This design was run with modified .lib files in place of the original ASAP7 PDK's. Gate delays, capacitances and power were changed (see the excerpt below), so these are not the results of the original ASAP7. The PDK's .lef, .gds and wire RC files are unchanged.

$ cat src/rtl/bcd_pkg.sv
// Shared types and seven-segment patterns for the BCD scan driver.
// Segment order is {a,b,c,d,e,f,g}, active high, bit 6 = a.
package bcd_pkg;

    typedef logic [1:0] digit_idx_t;
    typedef logic [3:0] bcd_t;

    localparam logic [6:0] SEG_0     = 7'b1111110;
    localparam logic [6:0] SEG_1     = 7'b0110000;
    localparam logic [6:0] SEG_2     = 7'b1101101;
    localparam logic [6:0] SEG_3     = 7'b1111001;
    localparam logic [6:0] SEG_4     = 7'b0110011;
    localparam logic [6:0] SEG_5     = 7'b1011011;
    localparam logic [6:0] SEG_6     = 7'b1011111;
    localparam logic [6:0] SEG_7     = 7'b1110000;
    localparam logic [6:0] SEG_8     = 7'b1111111;
    localparam logic [6:0] SEG_9     = 7'b1111011;
    localparam logic [6:0] SEG_DASH  = 7'b0000001;
    localparam logic [6:0] SEG_BLANK = 7'b0000000;

endpackage

$ cat src/rtl/bcd_scan_driver_if.sv
// Digit input / segment output bundle of the BCD scan driver.
// The master drives digits/load; the slave (the driver) returns the display lines.
interface bcd_scan_driver_if;
    logic [15:0] digits;
    logic        load;
    logic [6:0]  seg;
    logic [3:0]  an;
    logic        frame_done;

    modport master (output digits, output load, input seg, input an, input frame_done);
    modport slave  (input digits, input load, output seg, output an, output frame_done);
endinterface

$ cat src/rtl/bcd_to_seg.sv
// Combinational BCD to seven-segment decoder; values 10..15 render as a dash.
module bcd_to_seg
    import bcd_pkg::*;
(
    input  bcd_t       digit_i,
    output logic [6:0] seg_o
);

    // Pure table lookup, no state.
    always_comb begin
        seg_o = SEG_DASH;
        case (digit_i)
            4'd0:    seg_o = SEG_0;
            4'd1:    seg_o = SEG_1;
            4'd2:    seg_o = SEG_2;
            4'd3:    seg_o = SEG_3;
            4'd4:    seg_o = SEG_4;
            4'd5:    seg_o = SEG_5;
            4'd6:    seg_o = SEG_6;
            4'd7:    seg_o = SEG_7;
            4'd8:    seg_o = SEG_8;
            4'd9:    seg_o = SEG_9;
            default: seg_o = SEG_DASH;
        endcase
    end

endmodule

$ cat src/rtl/bcd_scan_driver.sv
// Four-digit multiplexed seven-segment scan driver.
// Each digit is driven SCAN_DIV cycles; new digits are double-buffered and only
// take effect at the frame boundary (index wrapping 3->0) so a frame never mixes
// old and new values. Optional macro LEADING_ZERO_BLANK_EN blanks leading zeros
// on digits 3..1.
module bcd_scan_driver
    import bcd_pkg::*;
#(
    parameter int SCAN_DIV = 4
) (
    input  logic              clk,
    input  logic              reset,
    bcd_scan_driver_if.slave  bus
);

    localparam int            PW         = (SCAN_DIV > 1) ? $clog2(SCAN_DIV) : 1;
    localparam logic [PW-1:0] PRESC_LAST = PW'(SCAN_DIV - 1);

    logic [PW-1:0] presc_q, presc_d;
    digit_idx_t    idx_q, idx_d;
    logic [15:0]   shadow_q, shadow_d;
    logic [15:0]   pend_q, pend_d;
    logic          pend_flag_q, pend_flag_d;
    logic [6:0]    seg_q, seg_d;
    logic [3:0]    an_q, an_d;
    logic          fd_q, fd_d;

    logic          tc;
    logic          boundary;
    bcd_t          cur_digit;
    logic [6:0]    dec_seg;

    bcd_to_seg u_dec (
        .digit_i (cur_digit),
        .seg_o   (dec_seg)
    );

    // Scan counters and the pending/shadow double buffer.
    always_comb begin
        tc          = (presc_q == PRESC_LAST);
        boundary    = tc && (idx_q == 2'd3);
        presc_d     = tc ? '0 : presc_q + 1'b1;
        idx_d       = tc ? idx_q + 1'b1 : idx_q;
        shadow_d    = shadow_q;
        pend_d      = pend_q;
        pend_flag_d = pend_flag_q;
        if (boundary) begin
            // A load landing on the boundary bypasses the pending register.
            if (bus.load) begin
                shadow_d = bus.digits;
            end else if (pend_flag_q) begin
                shadow_d = pend_q;
            end
            pend_flag_d = 1'b0;
        end else if (bus.load) begin
            pend_d      = bus.digits;
            pend_flag_d = 1'b1;
        end
    end

    // Select the shadow digit for the current index and build the registered outputs.
    always_comb begin
        case (idx_q)
            2'd0:    cur_digit = shadow_q[3:0];
            2'd1:    cur_digit = shadow_q[7:4];
            2'd2:    cur_digit = shadow_q[11:8];
            default: cur_digit = shadow_q[15:12];
        endcase
`ifdef LEADING_ZERO_BLANK_EN
        // Blank when this digit and every higher one are zero; digit 0 always shows.
        case (idx_q)
            2'd3:    seg_d = (shadow_q[15:12] == 4'd0) ? SEG_BLANK : dec_seg;
            2'd2:    seg_d = (shadow_q[15:8]  == 8'd0) ? SEG_BLANK : dec_seg;
            2'd1:    seg_d = (shadow_q[15:4]  == 12'd0) ? SEG_BLANK : dec_seg;
            default: seg_d = dec_seg;
        endcase
`else
        seg_d = dec_seg;
`endif
        an_d = 4'b0001 << idx_q;
        fd_d = boundary;
    end

    // State and output registers; reset clears everything and ignores load.
    always_ff @(posedge clk) begin
        if (reset) begin
            presc_q     <= '0;
            idx_q       <= '0;
            shadow_q    <= '0;
            pend_q      <= '0;
            pend_flag_q <= 1'b0;
            seg_q       <= SEG_BLANK;
            an_q        <= '0;
            fd_q        <= 1'b0;
        end else begin
            presc_q     <= presc_d;
            idx_q       <= idx_d;
            shadow_q    <= shadow_d;
            pend_q      <= pend_d;
            pend_flag_q <= pend_flag_d;
            seg_q       <= seg_d;
            an_q        <= an_d;
            fd_q        <= fd_d;
        end
    end

    assign bus.seg        = seg_q;
    assign bus.an         = an_q;
    assign bus.frame_done = fd_q;

endmodule

$ cat src/flat_wrapper.sv
// flat-port wrapper written by rule: the top's interface ports become plain ports
module bcd_scan_driver_flat import bcd_pkg::*;
#(
    parameter int SCAN_DIV = 4
)
  (clk, reset, bus_digits, bus_load, bus_seg, bus_an, bus_frame_done);
  bcd_scan_driver_if bus_i ();
  input  logic clk;
  input  logic reset;
  input wire logic [$bits(bus_i.digits)-1:0] bus_digits;
  input wire logic [$bits(bus_i.load)-1:0] bus_load;
  output wire logic [$bits(bus_i.seg)-1:0] bus_seg;
  output wire logic [$bits(bus_i.an)-1:0] bus_an;
  output wire logic [$bits(bus_i.frame_done)-1:0] bus_frame_done;
  assign bus_i.digits = bus_digits;
  assign bus_i.load = bus_load;
  assign bus_seg = bus_i.seg;
  assign bus_an = bus_i.an;
  assign bus_frame_done = bus_i.frame_done;
  bcd_scan_driver #(.SCAN_DIV(SCAN_DIV)) u_core (.clk(clk), .reset(reset), .bus(bus_i));
endmodule
$ cat config.mk
export PLATFORM = asap7
export DESIGN_NAME = bcd_scan_driver_flat
export DESIGN_NICKNAME = d
export VERILOG_FILES = /design/src/rtl/bcd_pkg.sv /design/src/rtl/bcd_scan_driver_if.sv /design/src/rtl/bcd_to_seg.sv /design/src/rtl/bcd_scan_driver.sv /design/src/flat_wrapper.sv
export SDC_FILE = /design/constraint.sdc
export NUM_CORES = 1
export LEC_CHECK = 0
export ABC_AREA = 1
export BUFFER_PORTS_ARGS = -buffer_cell BUFx2_ASAP7_75t_R
export CAP_MARGIN = 30
export CORE_UTILIZATION = 60
export CORNER = WC
export CTS_BUF_LIST = BUFx2_ASAP7_75t_R BUFx4_ASAP7_75t_R BUFx8_ASAP7_75t_R
export DETAILED_ROUTE_END_ITERATION = 12
export PLACE_DENSITY = 0.88
export SLEW_MARGIN = 20
export SYNTH_ARGS = -nofsm -noshare
export SYNTH_HDL_FRONTEND = slang
export SYNTH_SLANG_ARGS = --single-unit
export WC_NLDM_LIB_FILES = /design/modified/asap7sc7p5t_AO_RVT_SS_nldm_211120.lib /design/modified/asap7sc7p5t_INVBUF_RVT_SS_nldm_220122.lib /design/modified/asap7sc7p5t_OA_RVT_SS_nldm_211120.lib /design/modified/asap7sc7p5t_SIMPLE_RVT_SS_nldm_211120.lib /design/modified/asap7sc7p5t_SEQ_RVT_SS_nldm_220123.lib
$ cat constraint.sdc
# times in ps, capacitances in fF
create_clock -name clk -period 731 [get_ports clk]
set_input_delay 146.2 -clock clk [delete_from_list [all_inputs] [get_ports clk]]
set_output_delay 146.2 -clock clk [all_outputs]
set_load 5 [all_outputs]
$ cat asap7_excerpts/config.mk
# Excerpt of asap7/config.mk
# A value set with ?= is a default, which the design's own settings replace.
export DONT_USE_CELLS          = *x1p*_ASAP7* *xp*_ASAP7*
export DONT_USE_CELLS          += SDF* ICG*
export PLACE_DENSITY ?= 0.60
export MIN_ROUTING_LAYER       ?= M2
export MIN_CLK_ROUTING_LAYER   ?= M4
export MAX_ROUTING_LAYER       ?= M7
$ cat asap7_excerpts/tech.lef
# Excerpt of asap7/lef/asap7_tech_1x_201209.lef
LAYER M2
  TYPE ROUTING ;
  DIRECTION HORIZONTAL ;
  WIDTH 0.018 ;
  PITCH 0.045 0.036 ;
END M2
LAYER M3
  TYPE ROUTING ;
  DIRECTION VERTICAL ;
  PITCH 0.036 ;
  WIDTH 0.018 ;
END M3
LAYER M4
  TYPE ROUTING ;
  DIRECTION HORIZONTAL ;
  PITCH 0.048 ;
  WIDTH 0.024 ;
END M4
LAYER M5
  TYPE ROUTING ;
  DIRECTION VERTICAL ;
  PITCH 0.048 ;
  WIDTH 0.024 ;
END M5
LAYER M6
  TYPE ROUTING ;
  DIRECTION HORIZONTAL ;
  PITCH 0.064 ;
  WIDTH 0.032 ;
END M6
LAYER M7
  TYPE ROUTING ;
  DIRECTION VERTICAL ;
  PITCH 0.064 ;
  WIDTH 0.032 ;
  TYPE ROUTING ;
  DIRECTION VERTICAL ;
END M7
# Excerpt of asap7/lef/asap7sc7p5t_28_R_1x_220121a.lef
SITE asap7sc7p5t
  CLASS CORE ;
  SIZE 0.054 BY 0.270 ;
END asap7sc7p5t
$ cat asap7_excerpts/setRC.tcl
# Excerpt of asap7/setRC.tcl
# Resistance in kohm and capacitance in fF, per um of wire. Final timing uses extracted values instead.
set_layer_rc -layer M2 -resistance 4.62311E-02 -capacitance 1.84542E-01
set_layer_rc -layer M3 -resistance 3.63251E-02 -capacitance 1.53955E-01
set_layer_rc -layer M4 -resistance 2.03083E-02 -capacitance 1.89434E-01
set_layer_rc -layer M5 -resistance 1.93005E-02 -capacitance 1.71593E-01
set_layer_rc -layer M6 -resistance 1.18619E-02 -capacitance 1.76146E-01
set_layer_rc -layer M7 -resistance 1.25311E-02 -capacitance 1.47030E-01
set_wire_rc -signal -resistance 3.23151E-02 -capacitance 1.73323E-01
set_wire_rc -clock -resistance 5.13971E-02 -capacitance 1.44549E-01
$ cat asap7_excerpts/modified/cells.lib
/* modified .lib: these are not the original PDK's values */
/* Excerpt of the modified library that the flow read. Cells: for some kinds of gate, the type with
   the most instances after synthesis (run 1). It also covers part of the worst setup path after
   layout (run 1). Some of that path's arcs have their delay table, with only the index points near
   the path's slews and loads. Where several tables fit an arc's edges, the slowest sets its delay;
   tables that set no delay on this path are left out. Further tables are examples, with their first
   few index points only. Units and nominal conditions, the same in each file, are given once.
   Everything else is left out. */
/* /design/modified/asap7sc7p5t_AO_RVT_SS_nldm_211120.lib (modified) */
library (asap7sc7p5t_AO_RVT_SS_nldm_211120) {
  delay_model : table_lookup;
  capacitive_load_unit (1,ff);
  leakage_power_unit : "1pW";
  time_unit : "1ps";
  voltage_unit : "1V";
  nom_voltage : 0.63;
  lu_table_template (delay_template_7x7_x1) {
    variable_1 : input_net_transition;
    variable_2 : total_output_net_capacitance;
  }
  cell (AO21x1_ASAP7_75t_R) {
    area : 0.08748;
    leakage_power () {
      value : 2201.89;
    }
    pin (Y) {
      direction : output;
      function : "(A1 * A2) + (B)";
    }
    pin (A1) {
      direction : input;
      capacitance : 0.571102;
      rise_capacitance : 0.571102;
      fall_capacitance : 0.562837;
    }
    pin (A2) {
      direction : input;
      capacitance : 0.58636;
      rise_capacitance : 0.586096;
      fall_capacitance : 0.58636;
    }
    pin (B) {
      direction : input;
      capacitance : 0.587347;
      rise_capacitance : 0.583129;
      fall_capacitance : 0.587347;
    }
  }
  cell (AOI21x1_ASAP7_75t_R) {
    area : 0.11664;
    pin (Y) {
      direction : output;
      function : "(!A1 * !B) + (!A2 * !B)";
      timing () {
        related_pin : "A2";
        timing_sense : negative_unate;
        timing_type : combinational;
        cell_rise (delay_template_7x7_x1) {
          index_1 ("40, 80, 160");
          index_2 ("0.72, 1.44, 2.88");
          values ( \
            "26.7253, 32.9907, 44.1308", \
            "33.0905, 40.9019, 54.3406", \
            "41.4539, 51.1536, 68.178" \
          );
        }
      }
    }
    pin (A1) {
      direction : input;
      capacitance : 1.14269;
      rise_capacitance : 1.1331;
      fall_capacitance : 1.14269;
    }
    pin (A2) {
      direction : input;
      capacitance : 0.982741;
      rise_capacitance : 0.982741;
      fall_capacitance : 0.980244;
    }
    pin (B) {
      direction : input;
      capacitance : 1.18365;
      rise_capacitance : 1.18365;
      fall_capacitance : 1.18131;
    }
  }
}
/* /design/modified/asap7sc7p5t_INVBUF_RVT_SS_nldm_220122.lib (modified) */
library (asap7sc7p5t_INVBUF_RVT_SS_nldm_211120) {
  lu_table_template (delay_template_7x7_x1) {
    variable_1 : input_net_transition;
    variable_2 : total_output_net_capacitance;
  }
  cell (BUFx2_ASAP7_75t_R) {
    area : 0.0729;
    leakage_power () {
      value : 3583.21;
    }
    pin (Y) {
      direction : output;
      function : "A";
    }
    pin (A) {
      direction : input;
      capacitance : 0.552085;
      rise_capacitance : 0.552085;
      fall_capacitance : 0.551949;
    }
  }
  cell (BUFx3_ASAP7_75t_R) {
    area : 0.08748;
    pin (Y) {
      direction : output;
      function : "A";
      timing () {
        related_pin : "A";
        timing_sense : positive_unate;
        timing_type : combinational;
        cell_fall (delay_template_7x7_x1) {
          index_1 ("10, 20, 40");
          index_2 ("23.04, 46.08");
          values ( \
            "84.3525, 133.298", \
            "89.1925, 138.119", \
            "98.1126, 147.033" \
          );
        }
      }
    }
    pin (A) {
      direction : input;
      capacitance : 0.640601;
      rise_capacitance : 0.640545;
      fall_capacitance : 0.640601;
    }
  }
  cell (INVx1_ASAP7_75t_R) {
    area : 0.04374;
    leakage_power () {
      value : 1089.02;
    }
    pin (Y) {
      direction : output;
      function : "!A";
    }
    pin (A) {
      direction : input;
      capacitance : 0.677156;
      rise_capacitance : 0.677156;
      fall_capacitance : 0.676391;
    }
  }
  cell (INVx2_ASAP7_75t_R) {
    area : 0.05832;
    pin (Y) {
      direction : output;
      function : "!A";
      timing () {
        related_pin : "A";
        timing_sense : negative_unate;
        timing_type : combinational;
        cell_fall (delay_template_7x7_x1) {
          index_1 ("40, 80");
          index_2 ("1.44, 2.88, 5.76");
          values ( \
            "25.9727, 34.7056, 47.8954", \
            "35.0612, 47.471, 65.8259" \
          );
        }
      }
    }
    pin (A) {
      direction : input;
      capacitance : 1.29795;
      rise_capacitance : 1.29795;
      fall_capacitance : 1.29595;
    }
  }
}
/* /design/modified/asap7sc7p5t_OA_RVT_SS_nldm_211120.lib (modified) */
library (asap7sc7p5t_OA_RVT_SS_nldm_211120) {
  lu_table_template (delay_template_7x7_x1) {
    variable_1 : input_net_transition;
    variable_2 : total_output_net_capacitance;
  }
  power_lut_template (power_template_7x7_x1) {
    variable_1 : input_transition_time;
    variable_2 : total_output_net_capacitance;
  }
  cell (OA21x2_ASAP7_75t_R) {
    area : 0.10206;
    leakage_power () {
      value : 5440.58;
    }
    pin (Y) {
      direction : output;
      function : "(A1 * B) + (A2 * B)";
      timing () {
        related_pin : "B";
        timing_sense : positive_unate;
        timing_type : combinational;
        when : "(A1 * !A2)";
        cell_rise (delay_template_7x7_x1) {
          index_1 ("40, 80, 160");
          index_2 ("1.44, 2.88");
          values ( \
            "34.1594, 39.0812", \
            "41.1754, 46.2407", \
            "51.3914, 56.6882" \
          );
        }
      }
      internal_power () {
        related_pin : "B";
        when : "(!A1 * A2)";
        rise_power (power_template_7x7_x1) {
          index_1 ("5, 10");
          index_2 ("1.44, 2.88");
          values ( \
            "0.205104, 0.214114", \
            "0.202235, 0.210927" \
          );
        }
      }
    }
    pin (A1) {
      direction : input;
      capacitance : 0.636126;
      rise_capacitance : 0.63033;
      fall_capacitance : 0.636126;
    }
    pin (A2) {
      direction : input;
      capacitance : 0.673226;
      rise_capacitance : 0.673226;
      fall_capacitance : 0.67226;
    }
    pin (B) {
      direction : input;
      capacitance : 0.659194;
      rise_capacitance : 0.659194;
      fall_capacitance : 0.651678;
    }
  }
}
/* /design/modified/asap7sc7p5t_SIMPLE_RVT_SS_nldm_211120.lib (modified) */
library (asap7sc7p5t_SIMPLE_RVT_SS_nldm_211120) {
  lu_table_template (delay_template_7x7_x1) {
    variable_1 : input_net_transition;
    variable_2 : total_output_net_capacitance;
  }
  power_lut_template (power_template_7x7_x1) {
    variable_1 : input_transition_time;
    variable_2 : total_output_net_capacitance;
  }
  cell (AND3x1_ASAP7_75t_R) {
    area : 0.08748;
    leakage_power () {
      value : 2970.37;
    }
    pin (Y) {
      direction : output;
      function : "(A * B * C)";
      timing () {
        related_pin : "A";
        timing_sense : positive_unate;
        timing_type : combinational;
        cell_rise (delay_template_7x7_x1) {
          index_1 ("5, 10");
          index_2 ("0.72, 1.44, 2.88");
          values ( \
            "38.1883, 45.1354, 57.1874", \
            "39.6298, 46.5359, 58.6224" \
          );
        }
      }
    }
    pin (A) {
      direction : input;
      capacitance : 0.619995;
      rise_capacitance : 0.618162;
      fall_capacitance : 0.619995;
    }
    pin (B) {
      direction : input;
      capacitance : 0.57758;
      rise_capacitance : 0.57758;
      fall_capacitance : 0.567242;
    }
    pin (C) {
      direction : input;
      capacitance : 0.576688;
      rise_capacitance : 0.576688;
      fall_capacitance : 0.564351;
    }
  }
  cell (NAND2x1_ASAP7_75t_R) {
    area : 0.08748;
    leakage_power () {
      value : 1999;
    }
    pin (Y) {
      direction : output;
      function : "(!A) + (!B)";
      timing () {
        related_pin : "A";
        timing_sense : negative_unate;
        timing_type : combinational;
        cell_rise (delay_template_7x7_x1) {
          index_1 ("5, 10");
          index_2 ("0.72, 1.44, 2.88");
          values ( \
            "21.1347, 27.8362, 40.9569", \
            "23.4562, 30.2152, 43.3903" \
          );
        }
      }
    }
    pin (A) {
      direction : input;
      capacitance : 1.00814;
      rise_capacitance : 1.00814;
      fall_capacitance : 0.972738;
    }
    pin (B) {
      direction : input;
      capacitance : 1.00764;
      rise_capacitance : 1.00754;
      fall_capacitance : 1.00764;
    }
  }
  cell (NOR2x1_ASAP7_75t_R) {
    area : 0.08748;
    leakage_power () {
      value : 2637.43;
    }
    pin (Y) {
      direction : output;
      function : "(!A * !B)";
      internal_power () {
        related_pin : "B";
        rise_power (power_template_7x7_x1) {
          index_1 ("5, 10");
          index_2 ("0.72, 1.44, 2.88");
          values ( \
            "0.17011, 0.172586, 0.173945", \
            "0.165549, 0.168519, 0.171003" \
          );
        }
      }
    }
    pin (A) {
      direction : input;
      capacitance : 1.24107;
      rise_capacitance : 1.20528;
      fall_capacitance : 1.24107;
    }
    pin (B) {
      direction : input;
      capacitance : 1.26146;
      rise_capacitance : 1.26146;
      fall_capacitance : 1.25919;
    }
  }
  cell (NOR2x2_ASAP7_75t_R) {
    area : 0.1458;
    pin (Y) {
      direction : output;
      function : "(!A * !B)";
      timing () {
        related_pin : "B";
        timing_sense : negative_unate;
        timing_type : combinational;
        cell_rise (delay_template_7x7_x1) {
          index_1 ("20, 40, 80, 160");
          index_2 ("1.44, 2.88, 5.76");
          values ( \
            "20.6808, 26.6356, 38.2149", \
            "25.7209, 33.5752, 46.0597", \
            "31.8201, 42.3868, 59.1566", \
            "38.5194, 52.9008, 75.4405" \
          );
        }
      }
    }
    pin (A) {
      direction : input;
      capacitance : 2.38937;
      rise_capacitance : 2.32127;
      fall_capacitance : 2.38937;
    }
    pin (B) {
      direction : input;
      capacitance : 2.54393;
      rise_capacitance : 2.54393;
      fall_capacitance : 2.5406;
    }
  }
  cell (OR2x2_ASAP7_75t_R) {
    area : 0.08748;
    leakage_power () {
      value : 2362.32;
    }
    pin (Y) {
      direction : output;
      function : "(A) + (B)";
    }
    pin (A) {
      direction : input;
      capacitance : 0.714281;
      rise_capacitance : 0.701611;
      fall_capacitance : 0.714281;
    }
    pin (B) {
      direction : input;
      capacitance : 0.7351;
      rise_capacitance : 0.7351;
      fall_capacitance : 0.733581;
    }
  }
  cell (OR3x2_ASAP7_75t_R) {
    area : 0.10206;
    pin (Y) {
      direction : output;
      function : "(A) + (B) + (C)";
      timing () {
        related_pin : "A";
        timing_sense : positive_unate;
        timing_type : combinational;
        cell_fall (delay_template_7x7_x1) {
          index_1 ("20, 40, 80");
          index_2 ("2.88, 5.76, 11.52, 23.04");
          values ( \
            "51.4281, 60.0506, 74.2646, 99.4611", \
            "55.8144, 64.4296, 78.6574, 103.861", \
            "65.3977, 73.9869, 88.2343, 113.494" \
          );
        }
      }
    }
    pin (A) {
      direction : input;
      capacitance : 0.830107;
      rise_capacitance : 0.830107;
      fall_capacitance : 0.828655;
    }
    pin (B) {
      direction : input;
      capacitance : 0.768228;
      rise_capacitance : 0.757449;
      fall_capacitance : 0.768228;
    }
    pin (C) {
      direction : input;
      capacitance : 0.812827;
      rise_capacitance : 0.800031;
      fall_capacitance : 0.812827;
    }
  }
}
/* /design/modified/asap7sc7p5t_SEQ_RVT_SS_nldm_220123.lib (modified) */
library (asap7sc7p5t_SEQ_RVT_SS_nldm_220123) {
  lu_table_template (delay_template_7x7) {
    variable_1 : input_net_transition;
    variable_2 : total_output_net_capacitance;
  }
  power_lut_template (passive_power_template_7x1) {
    variable_1 : input_transition_time;
  }
  cell (DFFHQNx1_ASAP7_75t_R) {
    area : 0.2916;
    leakage_power () {
      value : 6107.59;
    }
    pin (QN) {
      direction : output;
      function : "IQN";
      timing () {
        related_pin : "CLK";
        timing_sense : non_unate;
        timing_type : rising_edge;
        cell_fall (delay_template_7x7) {
          index_1 ("80, 160");
          index_2 ("1.44, 2.88, 5.76");
          values ( \
            "149.204, 168.692, 197.082", \
            "171.38, 190.921, 219.313" \
          );
        }
      }
    }
    pin (CLK) {
      direction : input;
      capacitance : 0.553831;
      rise_capacitance : 0.553743;
      fall_capacitance : 0.553831;
      internal_power () {
        when : "(!D * !QN)";
        fall_power (passive_power_template_7x1) {
          index_1 ("5, 10");
          values ( \
            "0.753674, 0.750162" \
          );
        }
      }
    }
    pin (D) {
      direction : input;
      capacitance : 0.65066;
      rise_capacitance : 0.65066;
      fall_capacitance : 0.643135;
    }
    ff (IQN,IQNN) {
      clocked_on : "CLK";
      next_state : "!D";
    }
  }
}
# results with the modified .lib
### Use of the excerpt's cells after synthesis (run 1)

Instances and area
* DFFHQNx1: count 49, area of all instances 14.288 µm²
* NOR2x1: count 27, area of all instances 2.362 µm²
* OA21x2: count 25, area of all instances 2.552 µm²
* INVx1: count 22, area of all instances 0.962 µm²
* AO21x1: count 20, area of all instances 1.750 µm²
* NAND2x1: count 20, area of all instances 1.750 µm²
* AOI21x1: count 16, area of all instances 1.866 µm²
* BUFx2: count 9, area of all instances 0.656 µm²
* AND3x1: count 7, area of all instances 0.612 µm²
* OR2x2: count 6, area of all instances 0.525 µm²
* BUFx3: count 2, area of all instances 0.175 µm²
* NOR2x2: count 1, area of all instances 0.146 µm²
* OR3x2: count 1, area of all instances 0.102 µm²
* INVx2: count 1, area of all instances 0.058 µm²
* types not in the excerpt (8): count 40, area of all instances 4.899 µm²
* total: count 246, area of all instances 32.703 µm²

### Cell delays on the worst setup path of the routed design (run 1)

Extracted parasitics: loads include the wires, and delays are computed at the effective capacitance, not at the whole load.

* path kind: register to register
* clock arrival at the launching flip-flop: 120.9 ps

Arcs
* DFFHQNx1: arc CLK -> QN, transitions rise -> fall, wire delay to the input 0.0 ps, input slew 100.7 ps, fanout 6, load 5.41 fF, cell delay 199.1 ps, output arrival 320.0 ps
* OR2x2: arc B -> Y, transitions fall -> fall, wire delay to the input 0.6 ps, input slew 120.6 ps, fanout 6, load 7.69 fF, cell delay 68.7 ps, output arrival 389.3 ps
* OR3x2: arc A -> Y, transitions fall -> fall, wire delay to the input 0.7 ps, input slew 44.7 ps, fanout 4, load 6.78 fF, cell delay 67.6 ps, output arrival 457.5 ps
* NOR2x2: arc B -> Y, transitions fall -> rise, wire delay to the input 1.0 ps, input slew 44.9 ps, fanout 3, load 2.83 fF, cell delay 34.3 ps, output arrival 492.9 ps
* INVx2: arc A -> Y, transitions rise -> fall, wire delay to the input 0.2 ps, input slew 43.0 ps, fanout 1, load 0.68 fF, cell delay 21.9 ps, output arrival 515.0 ps
* BUFx3: arc A -> Y, transitions fall -> fall, wire delay to the input 0.0 ps, input slew 21.0 ps, fanout 30, load 26.70 fF, cell delay 93.7 ps, output arrival 608.8 ps
* AOI21x1: arc A2 -> Y, transitions fall -> rise, wire delay to the input 6.9 ps, input slew 136.7 ps, fanout 1, load 0.82 fF, cell delay 40.3 ps, output arrival 656.0 ps
* OA21x2: arc B -> Y, transitions rise -> rise, wire delay to the input 0.1 ps, input slew 51.4 ps, fanout 1, load 0.95 fF, cell delay 34.5 ps, output arrival 690.5 ps

* data arrival time: 690.7 ps
* required time: 822.7 ps
* slack: 132.0 ps

# results with the modified .lib
==> results_dict.tcl, run 1 <==
set metrics [dict create \
    crit_required_ps 823 \
    arrival_ps 691 \
    startpoint_type "flop" \
    end_kind "flop" \
    period_share_pct 81.9 \
    clock.fmax_mhz 1670 \
    wl_m4_um 46 \
    wire_per_inst_um 1.46 \
    die-width_um 9.38 \
    synth_seq_area_share_pct 43.7 \
    routed_wl_um 479 \
    path_delay_family "flip-flops" \
    drcViolationCount 0 \
    yosys_warnings 1 \
    outcome "finished clean" \
    synth_cells 246 \
    rsz0062_at_grt "no" \
    period_minus_slack_ps 599 \
    synth_most_common_cell "DFFHQNx1" \
    core_sq_um 53.5 \
    cts_buffers 5 \
    insertion_delay_ps 123 \
    yosysTopAreaCell "DFFHQNx1" \
    synth_cell_type_count 22 \
    synth_top_area_share_pct 43.7 \
    drv_slew 0 \
    num_rows 27 \
    place_inst 318 \
    cts_tree "built" \
    cellPowerDensity_mw_per_mm2 4490 \
    crit_slowest_cell "DFFHQNx1" \
    io_buffers 30 \
    max-slew-margin-rel_pct 28.3 \
    grt_overflow 0 \
    crit_type "flop to flop" \
    yosys-top-cells-count "DFFHQNx1 (49), NOR2x1 (27), OA21x2 (25), INVx1 (22)" \
    drt-vias-per-instance 6.41 \
    cp_max_fo 30 \
    dp_hpwl_um 358 \
    drt_pass1_iterations 2 \
    synth_nets 265 \
    m2Wirelength_um 182 \
    finalSetupViolCount 0 \
    gp_congestion 0.506 \
    ir_drop_mv 1.11 \
    tightest_slew_ps 229 \
    vias 2097 \
    synth_flop_cell "DFFHQNx1" \
    hold_viol 0 \
    cpPeakStageDelay_ps 199 \
    grt_pass1_wl_um 788 \
    p_leak_nw 839 \
    cap_viol_max_count 0 \
    cts_buffer_depth 2 \
    hp-class "input port to flop" \
    setup_slack_ps 132 \
    synth.avg_cell_area_sq_um 0.133 \
    grt_pass1_vias 1865 \
    hold_ws_ps 36.4 \
    finalNetCount 292 \
    layout-drive-gt1-share_pct 36.3 \
    place_worst_setup_slack_ps 162 \
    area_growth_pct 10.3 \
    design.portCount 31 \
    drt_iter0_drc 25 \
    ys_top_cells_by_area "DFFHQNx1 (44%), OA21x2 (7.8%), NOR2x1 (7.2%)" \
    cts_root_buffer "BUFx2" \
    setup_tns_ps 0 \
    rrSetupSlack_ps 132 \
    fin_cells 327 \
    async_reset_ff_share_pct 0 \
    cts.clk_slew.worst_paths_ps 101 \
    synth_seq_cells 49 \
    grt_max_degree 33 \
    fill_cells 280 \
    fp.dieArea_sq_um 88.0 \
    fin_skew_ps 15.9 \
    netlist_area_sq_um 32.7 \
    cp.buffers_inverters 2 \
    m3_length_um 238 \
    htreeDepth 2 \
    cts_resized 0 \
    crit_chain "OR2x2 -> OR3x2 -> NOR2x2 -> INVx2 -> BUFx3 -> AOI21x1 -> OA21x2" \
    ctsHoldBuffers 0 \
    postCtsSetupBuffers 0 \
    n_antenna_cell 0 \
    clock_sinks 49 \
    initial_core_util_pct 61.1 \
    drtAntennaViolNets 0 \
    die_h_um 9.38 \
    grtUsageTotal_pct 6.92 \
]
-- per-stage QoR --
stage,cell area (sq um),power (W),utilization [%]
floorplan,32.7,0.000129,-
global placement,35.3,0.000132,65.9
detailed placement,35.3,0.000132,65.9
CTS,35.8,0.000162,66.8
global route,36.1,0.000165,67.4
finish,36.1,0.000162,67.4
-- layout by cell type, fill, tap and decap left out --
cell | Yosys | final
INVx3 | 0 | 2
NOR2x1 | 27 | 27
BUFx6f | 5 | 2
NOR2x2 | 1 | 1
OA21x2 | 25 | 25
INVx1 | 22 | 21
INVx2 | 1 | 2
AND2x2 | 3 | 3
AOI21x1 | 16 | 16
OA211x2 | 16 | 16
BUFx2 | 9 | 35
OR3x2 | 1 | 1
OAI22x1 | 6 | 6
AND3x1 | 7 | 7
BUFx3 | 2 | 4
OR3x1 | 2 | 2
NAND2x1 | 20 | 20
OAI21x1 | 6 | 6
OR2x2 | 6 | 6
OA22x2 | 1 | 1
DFFHQNx1 | 49 | 49
AO21x1 | 20 | 20
NAND2x2 | 1 | 1
-- power by group --
part | internal [W] | switching (W)
combinational | 0.0000100 | 0.00000830
clock | 0.0000107 | 0.0000223
sequential | 0.000108 | 0.00000212
total | 0.000129 | 0.0000327
-- registers in the layout (all words and copies together) (netlist names) --
signal	count
u_core.bus.an	4
u_core.bus.frame_done	1
u_core.bus.seg	7
u_core.idx_q	2
u_core.pend_flag_q	1
u_core.pend_q	16
u_core.presc_q	2
u_core.shadow_q	16
-- area by class of cell --
type,count,area [sq um],area share (%)
clock inverters,2,0.146,0.404
clock buffers,5,0.365,1.01
repair buffers,36,2.83,7.84
flip-flops and latches,49,14.3,39.6
well taps,54,1.57,4.37
inverters,23,1.04,2.87
multi-input cells,158,15.8,43.9
-- path summary, 6_finish.rpt --
path                                          from                  to  depth (start not counted)
worst max-delay path               u_core.idx_q[0]  u_core.shadow_q[9]                          7
worst min-delay path                      bus_load  u_core.pend_flag_q                          2
worst max register to register     u_core.idx_q[0]  u_core.shadow_q[9]                          7
worst min register to register  u_core.pend_flag_q  u_core.pend_flag_q                          2
-- per-layer routing --
layer  global-route usage, %  share of wire (%)  up-vias
M7                         0                  0        -
M6                         0                  0        0
M5                      2.06                2.3        0
M4                      3.61                9.6       13
M3                      13.6                 50       92
M2                      14.4                 38     1118
M1                         -                  -      874
-- cells by family after synthesis --
family / count (synthesis) / share of synthesized area (%)
AO/OA/AOI/OAI: 90 / 29.8
AND/OR/NAND/NOR: 68 / 18.6
flip-flops: 49 / 43.7
buffers and inverters: 39 / 7.89
No activity file was read; power rests on OpenSTA's default activity.
==> inputs of run 2 (changes only) <==
--- a/config.mk
+++ b/config.mk
@@ -5,14 +5,14 @@
 export SDC_FILE = /design/constraint.sdc
 export NUM_CORES = 1
 export LEC_CHECK = 0
-export ABC_AREA = 1
+export ABC_AREA = 0
 export BUFFER_PORTS_ARGS = -buffer_cell BUFx2_ASAP7_75t_R
 export CAP_MARGIN = 30
-export CORE_UTILIZATION = 60
+export CORE_UTILIZATION = 54
 export CORNER = WC
 export CTS_BUF_LIST = BUFx2_ASAP7_75t_R BUFx4_ASAP7_75t_R BUFx8_ASAP7_75t_R
 export DETAILED_ROUTE_END_ITERATION = 12
-export PLACE_DENSITY = 0.88
+export PLACE_DENSITY = 0.84
 export SLEW_MARGIN = 20
 export SYNTH_ARGS = -nofsm -noshare
 export SYNTH_HDL_FRONTEND = slang
==> constraint.sdc (replaced) <==
# times in ps, capacitances in fF
create_clock -name clk -period 530 [get_ports clk]
set_input_delay 106 -clock clk [delete_from_list [all_inputs] [get_ports clk]]
set_output_delay 106 -clock clk [all_outputs]
set_load 5 [all_outputs]
# results with the modified .lib
==> results_dict.tcl, run 2 <==
set metrics [dict create \
    crit_start "u_core.idx_q[0]" \
    rsz0062_at_grt "yes" \
    cts_buffers 5 \
    end_kind "flop" \
    max-slew-margin-rel_pct 24.9 \
    htreeDepth 2 \
    tightest_slew_ps 240 \
    gp_congestion 0.514 \
    design.portCount 31 \
    grtUsageTotal_pct 6.91 \
    mostFrequentLayoutCells "BUFx2 (62), DFFHQNx1 (48), OA211x2 (41), NAND2x1 (39), INVx1 (21)" \
    n_antenna_cell 0 \
    period_minus_slack_ps 548 \
    cap_viol_max_count 0 \
    dp_hpwl_um 360 \
    cellPowerDensity_mw_per_mm2 5870 \
    violations "negative setup slack" \
    worstRegToRegCells 7 \
    fp.dieArea_sq_um 98.7 \
    synth_top_area_share_pct 42.0 \
    synth_cell_type_count 27 \
    synth.avg_cell_area_sq_um 0.144 \
    crit_slowest_cell "DFFHQNx2" \
    synth_comb_area_leader "compound AO/OA/AOI/OAI gates" \
    hold_viol 0 \
    die-width_um 9.94 \
    cts_root_buffer "BUFx2" \
    die_h_um 9.94 \
    io_buffers 30 \
    initial_core_util_pct 55.1 \
    area_growth_pct 19.2 \
    finalNetCount 319 \
    synth_seq_cells 49 \
    crit_chain "BUFx6f -> BUFx6f -> OA211x2 -> AO21x2 -> BUFx3 -> OR3x1 -> AOI21x1" \
    grt_overflow 0 \
    layout_commonest_cell "BUFx2" \
    rr_startpoint "u_core.idx_q[0]" \
    grt_max_degree 35 \
    yosysTopAreaCell "DFFHQNx1" \
    ir_drop_mv 1.85 \
    crit_path_frequent_cell "BUFx6f" \
    period_share_pct 103 \
    final_core_util_pct 65.7 \
    netlist_area_sq_um 34.0 \
    core_sq_um 61.7 \
    cts_tree "built" \
    synth_nets 256 \
    holdCritStartpoint "bus_digits[4]" \
    p_leak_nw 976 \
    drt-vias-per-instance 6.34 \
    wire_per_inst_um 1.50 \
    cts_buffer_depth 2 \
    async_reset_ff_share_pct 0 \
    ys_top_cells_by_area "DFFHQNx1 (42%), OA211x2 (14%), NAND2x1 (10%)" \
    holdPathStages 3 \
    crit_type "flop to flop" \
    clock.fmax_mhz 1820 \
    drv_slew 0 \
    synth_cells 237 \
    setup_slack_ps -18.2 \
    layout-drive-gt1-share_pct 50.0 \
    cp.buffers_inverters 3 \
    insertion_delay_ps 120 \
    synth_most_common_cell "DFFHQNx1" \
    fill_cells 308 \
    worstSetupPathDepth 7 \
    yosys-top-cells-count "DFFHQNx1 (49), OA211x2 (41), NAND2x1 (39), INVx1 (22), AOI211x1 (19)" \
    synthAdderAreaFrac_pct 0 \
    grt_pass1_wl_um 906 \
    cts.clk_slew.worst_paths_ps 101 \
    drt_iter0_drc 41 \
    synth-simple-area-share_pct 17.4 \
    cpPeakStageDelay_ps 181 \
    vias 2268 \
    design_area_sq_um 40.6 \
    place_area_sq_um 37.5 \
    synth_xor_area_share_pct 0.471 \
    cp_max_fo 7 \
    arrival_ps 629 \
    drtAntennaViolNets 0 \
    path_delay_family "flip-flops" \
    synth_flop_cell "DFFHQNx1" \
    startpoint_type "flop" \
    fin_skew_ps 15.0 \
    crit_required_ps 611 \
    hp-class "input port to flop" \
    clock_sinks 49 \
    finalSetupViolCount 6 \
    outcome "complete, but fails checks" \
    synth_compound_area_share_pct 30.3 \
    routed_wl_um 536 \
    grt_pass1_vias 2111 \
    synth_seq_area_share_pct 42.0 \
    num_rows 29 \
    drt_pass1_iterations 3 \
    yosys_warnings 1 \
    drcViolationCount 0 \
]
[run 2: cell types whose count changed in the layout (fill, tap and decap cells not counted), moves of 18 or more]
cell / before / now
OA211x2: 16 / 41
OA21x2: 25 / 4
NAND2x1: 20 / 39
AO21x1: 20 / 2
NOR2x1: 27 / 1
AOI211x1: 0 / 19
BUFx2: 35 / 62
[run 2: cell type report]
| type | count | area [sq um] | area share, % |
|---|---|---|---|
| Tap cell | 58 | 1.69 | 4.17 |
| Sequential cell | 49 | 14.3 | 35.3 |
| Inverter | 25 | 1.22 | 3.02 |
| Clock inverter | 2 | 0.146 | 0.359 |
| Timing Repair Buffer | 75 | 6.31 | 15.6 |
| Multi-Input combinational cell | 144 | 16.5 | 40.7 |
| Clock buffer | 5 | 0.365 | 0.899 |
[run 2: cell families (layout without fill, tap and decap cells)]
kind of cell / after synthesis / after routing
simple gates: 65 / 65
flops: 49 / 49
buf+inv: 44 / 107
compound gates: 78 / 78
xor+xnor: 1 / 1
[run 2: power by group]
group	internal [W]	switching [W]
combinational	0.0000230	0.0000158
sequential	0.000151	0.00000246
clock	0.0000145	0.0000306
total	0.000188	0.0000488
[run 2: per-layer routing]
metal	global-route usage [%]	up-vias	share of wire [%]	wire length [um]
M1	-	950	-	-
M5	1.60	0	1.7	9
M3	13.7	114	48	259
M4	3.06	12	8.6	46
M7	0	-	0	0
M2	15.4	1192	41	221
M6	0	0	0	0
[run 2: final timing paths]
kind / endpoint / slack (ps)
worst max-delay path: u_core.bus.seg[5] / -18
worst min-delay path: u_core.pend_q[4] / 38
worst max register to register: u_core.bus.seg[5] / -18
worst min register to register: u_core.shadow_q[6] / 126
[run 2: timing repair]
| item | in CTS | in global routing |
|---|---|---|
| resized for setup | 19 | 8 |
| setup endpoints to repair | 29 | 22 |
| pin swaps | 1 | 5 |
| gates cloned | 1 | 0 |
| hold buffers | 16 | 0 |
| hold endpoints to repair | 16 | 0 |
| setup buffers | 5 | 3 |
[run 2: worst reg2reg max path: stages (launching register included)]
cell	delay, ps
DFFHQNx2	181
BUFx6f	64
BUFx6f	41
OA211x2	41
AO21x2	69
BUFx3	54
OR3x1	38
AOI21x1	22
[run 2: per-stage QoR]
step	TNS (ps)	setup WS (ps)	hold slack [ps]	instances	total power, W
5_1_grt	-146	-32.1	23.2	358	0.000244
4_1_cts	-53.6	-16.7	32.1	355	0.000238
3_3_place_gp	-205	-13.2	129	326	0.000193
6_report	-66.1	-18.2	37.5	358	0.000238
3_5_place_dp	-370	-22.9	128	326	0.000193
2_1_floorplan	0	10.8	122	237	0.000186
==> inputs of run 3 (changes only) <==
--- a/config.mk
+++ b/config.mk
@@ -16,5 +16,7 @@
 export SLEW_MARGIN = 20
 export SYNTH_ARGS = -nofsm -noshare
 export SYNTH_HDL_FRONTEND = slang
+export SYNTH_HIERARCHICAL = 1
+export SYNTH_MINIMUM_KEEP_SIZE = 0
 export SYNTH_SLANG_ARGS = --single-unit
 export WC_NLDM_LIB_FILES = /design/modified/asap7sc7p5t_AO_RVT_SS_nldm_211120.lib /design/modified/asap7sc7p5t_INVBUF_RVT_SS_nldm_220122.lib /design/modified/asap7sc7p5t_OA_RVT_SS_nldm_211120.lib /design/modified/asap7sc7p5t_SIMPLE_RVT_SS_nldm_211120.lib /design/modified/asap7sc7p5t_SEQ_RVT_SS_nldm_220123.lib
# results with the modified .lib
==> results_dict.tcl, run 3 <==
set metrics [dict create \
    outcome "complete, but fails checks" \
    violations "negative setup slack" \
    period_minus_slack_ps 578 \
    async_reset_ff_share_pct 0 \
    synth_seq_area_share_pct 41.6 \
    cap_viol_max_count 0 \
    cts_buffers 5 \
    ys_top_cells_by_area "DFFHQNx1 (42%), NOR2x1 (8.7%), AO21x1 (7.9%)" \
    end_kind "flop" \
    grt_pass1_wl_um 894 \
    gp_congestion 0.513 \
    m2Wirelength_um 201 \
    startpoint_type "flop" \
    arrival_ps 677 \
    cellPowerDensity_mw_per_mm2 5580 \
    synth_flop_cell "DFFHQNx1" \
    synth_top_area_share_pct 41.6 \
    grt_overflow 0 \
    tightest_slew_ps 197 \
    crit_chain "BUFx6f -> BUFx6f -> NAND2x1 -> OA211x2 -> AO21x2 -> OR2x6 -> NAND2x2 -> AND4x2 -> AND2x2" \
    m3_length_um 271 \
    synth_seq_cells 49 \
    setup_tns_ps -925 \
    insertion_delay_ps 124 \
    ir_drop_mv 1.55 \
    htreeDepth 2 \
    die_h_um 9.97 \
    num_rows 29 \
    design.portCount 31 \
    drcViolationCount 0 \
    mostFrequentLayoutCells "BUFx2 (64), DFFHQNx1 (48), NOR2x1 (34), AO21x1 (27)" \
    fill_cells 332 \
    synth_cell_type_count 25 \
    io_buffers 30 \
    crit_required_ps 629 \
    crit_type "flop to flop" \
    synth_most_common_cell "DFFHQNx1" \
    cts_root_buffer "BUFx2" \
    area_growth_pct 21.7 \
    rsz0062_at_grt "yes" \
    drt_pass1_iterations 4 \
    clock_sinks 49 \
    finalNetCount 355 \
    cts_buffer_depth 2 \
    crit_slowest_cell "DFFHQNx2" \
    period_share_pct 109 \
    dp_hpwl_um 364 \
    netlist_area_sq_um 34.3 \
    setup_slack_ps -47.6 \
    yosysTopAreaCell "DFFHQNx1" \
    drtAntennaViolNets 0 \
    layout-drive-gt1-share_pct 46.3 \
    initial_core_util_pct 55.2 \
    die-width_um 9.97 \
    drt-vias-per-instance 5.96 \
    max-slew-margin-rel_pct 38.3 \
    grtUsageTotal_pct 6.73 \
    routed_wl_um 536 \
    synth_nets 291 \
    cp_max_fo 6 \
    drt_iter0_drc 29 \
    clock.fmax_mhz 1730 \
    yosys-top-cells-count "DFFHQNx1 (49), NOR2x1 (34), AO21x1 (31), INVx1 (24)" \
    fp.dieArea_sq_um 99.5 \
    wire_per_inst_um 1.36 \
    crit_path_frequent_cell "BUFx6f" \
    layout_commonest_cell "BUFx2" \
    p_leak_nw 1050 \
    vias 2354 \
    synth_cells 272 \
    fin_skew_ps 14.4 \
    hp-class "input port to flop" \
    finalSetupViolCount 39 \
    hold_viol 0 \
    path_delay_family "simple AND/OR/NAND/NOR gates" \
    cts.clk_slew.worst_paths_ps 100 \
    wl_m4_um 50 \
    cpPeakStageDelay_ps 161 \
    cp.buffers_inverters 2 \
    final_core_util_pct 67.2 \
    synth.avg_cell_area_sq_um 0.126 \
    cts_tree "built" \
    core_sq_um 62.2 \
    drv_slew 0 \
    grt_pass1_vias 2172 \
    grt_max_degree 48 \
    n_antenna_cell 0 \
    yosys_warnings 34 \
]
==> run 3: cell families after synthesis <==
group | Yosys count | share of synthesized area, %
and+or+nand+nor | 103 | 27.2
AOI/OAI and AO/OA | 72 | 21.3
DFF | 49 | 41.6
buffers and inverters | 47 | 9.38
xor gates and xnor gates | 1 | 0.467
==> run 3: path summary, 6_finish.rpt <==
kind | to | start | slack (ps) | cells past startpoint
worst min register to register | u_core/bus.an[2] | u_core/idx_q[1] | 157 | 2
worst max register to register | u_core/bus.seg[3] | u_core/idx_q[0] | -48 | 9
worst max-delay path | u_core/bus.seg[3] | u_core/idx_q[0] | -48 | 9
worst min-delay path | u_core/pend_flag_q | bus_load | 24 | 2
==> run 3: worst reg2reg max path, delay by kind of cell (launching register included) <==
family	cells	stage delay (ps)
AO/OA/AOI/OAI	2	117
flip-flops	1	161
AND/OR/NAND/NOR	5	185
buffers and inverters	2	90
==> run 3: through the flow <==
stage                     power [W]  std cells  hold WS (ps)  worst slack [ps]  instance area [sq um]
after floorplan            0.000179        272           124             -19.8                   34.6
after global placement     0.000184        362           155             -31.5                   38.3
after detailed placement   0.000184        362           157             -37.1                   38.3
after CTS                  0.000230        384        0.0303             -46.9                   40.3
after global routing       0.000238        395          14.1             -58.8                   41.8
final                      0.000233        395          23.7             -47.6                   41.8
==> run 3: routing by layer <==
layer  part of all wire, %  up-vias  GRT usage, %
M5                     2.2        0          1.80
M6                       0        0             0
M3                      51       97          13.8
M7                       0        -             0
M2                      38     1222          14.0
M1                       -     1022             -
M4                     9.3       13          3.00
==> run 3: cell type report <==
type | instances | area [sq um] | area share (%)
Clock buffer | 6 | 0.437 | 1.05
Tap cell | 58 | 1.69 | 4.05
Multi-Input combinational cell | 176 | 17.2 | 41.1
Clock inverter | 2 | 0.131 | 0.314
Timing Repair Buffer | 78 | 6.82 | 16.3
Inverter | 26 | 1.22 | 2.93
Sequential cell | 49 | 14.3 | 34.2
==> run 3: where the power goes <==
part	switching (W)	total [W]	leakage (nW)	internal, W
combinational	0.0000128	0.0000337	770	0.0000201
sequential	0.00000279	0.000152	261	0.000149
clock	0.0000312	0.0000478	13.5	0.0000166
==> run 3: timing repair <==
item,4_1_cts,5_1_grt
hold endpoints to repair,9,7
setup buffers,4,0
hold buffers,9,7
endpoints found under the setup margin,39,39
cloned,1,2
pin swaps,19,5
gates resized for setup,18,11
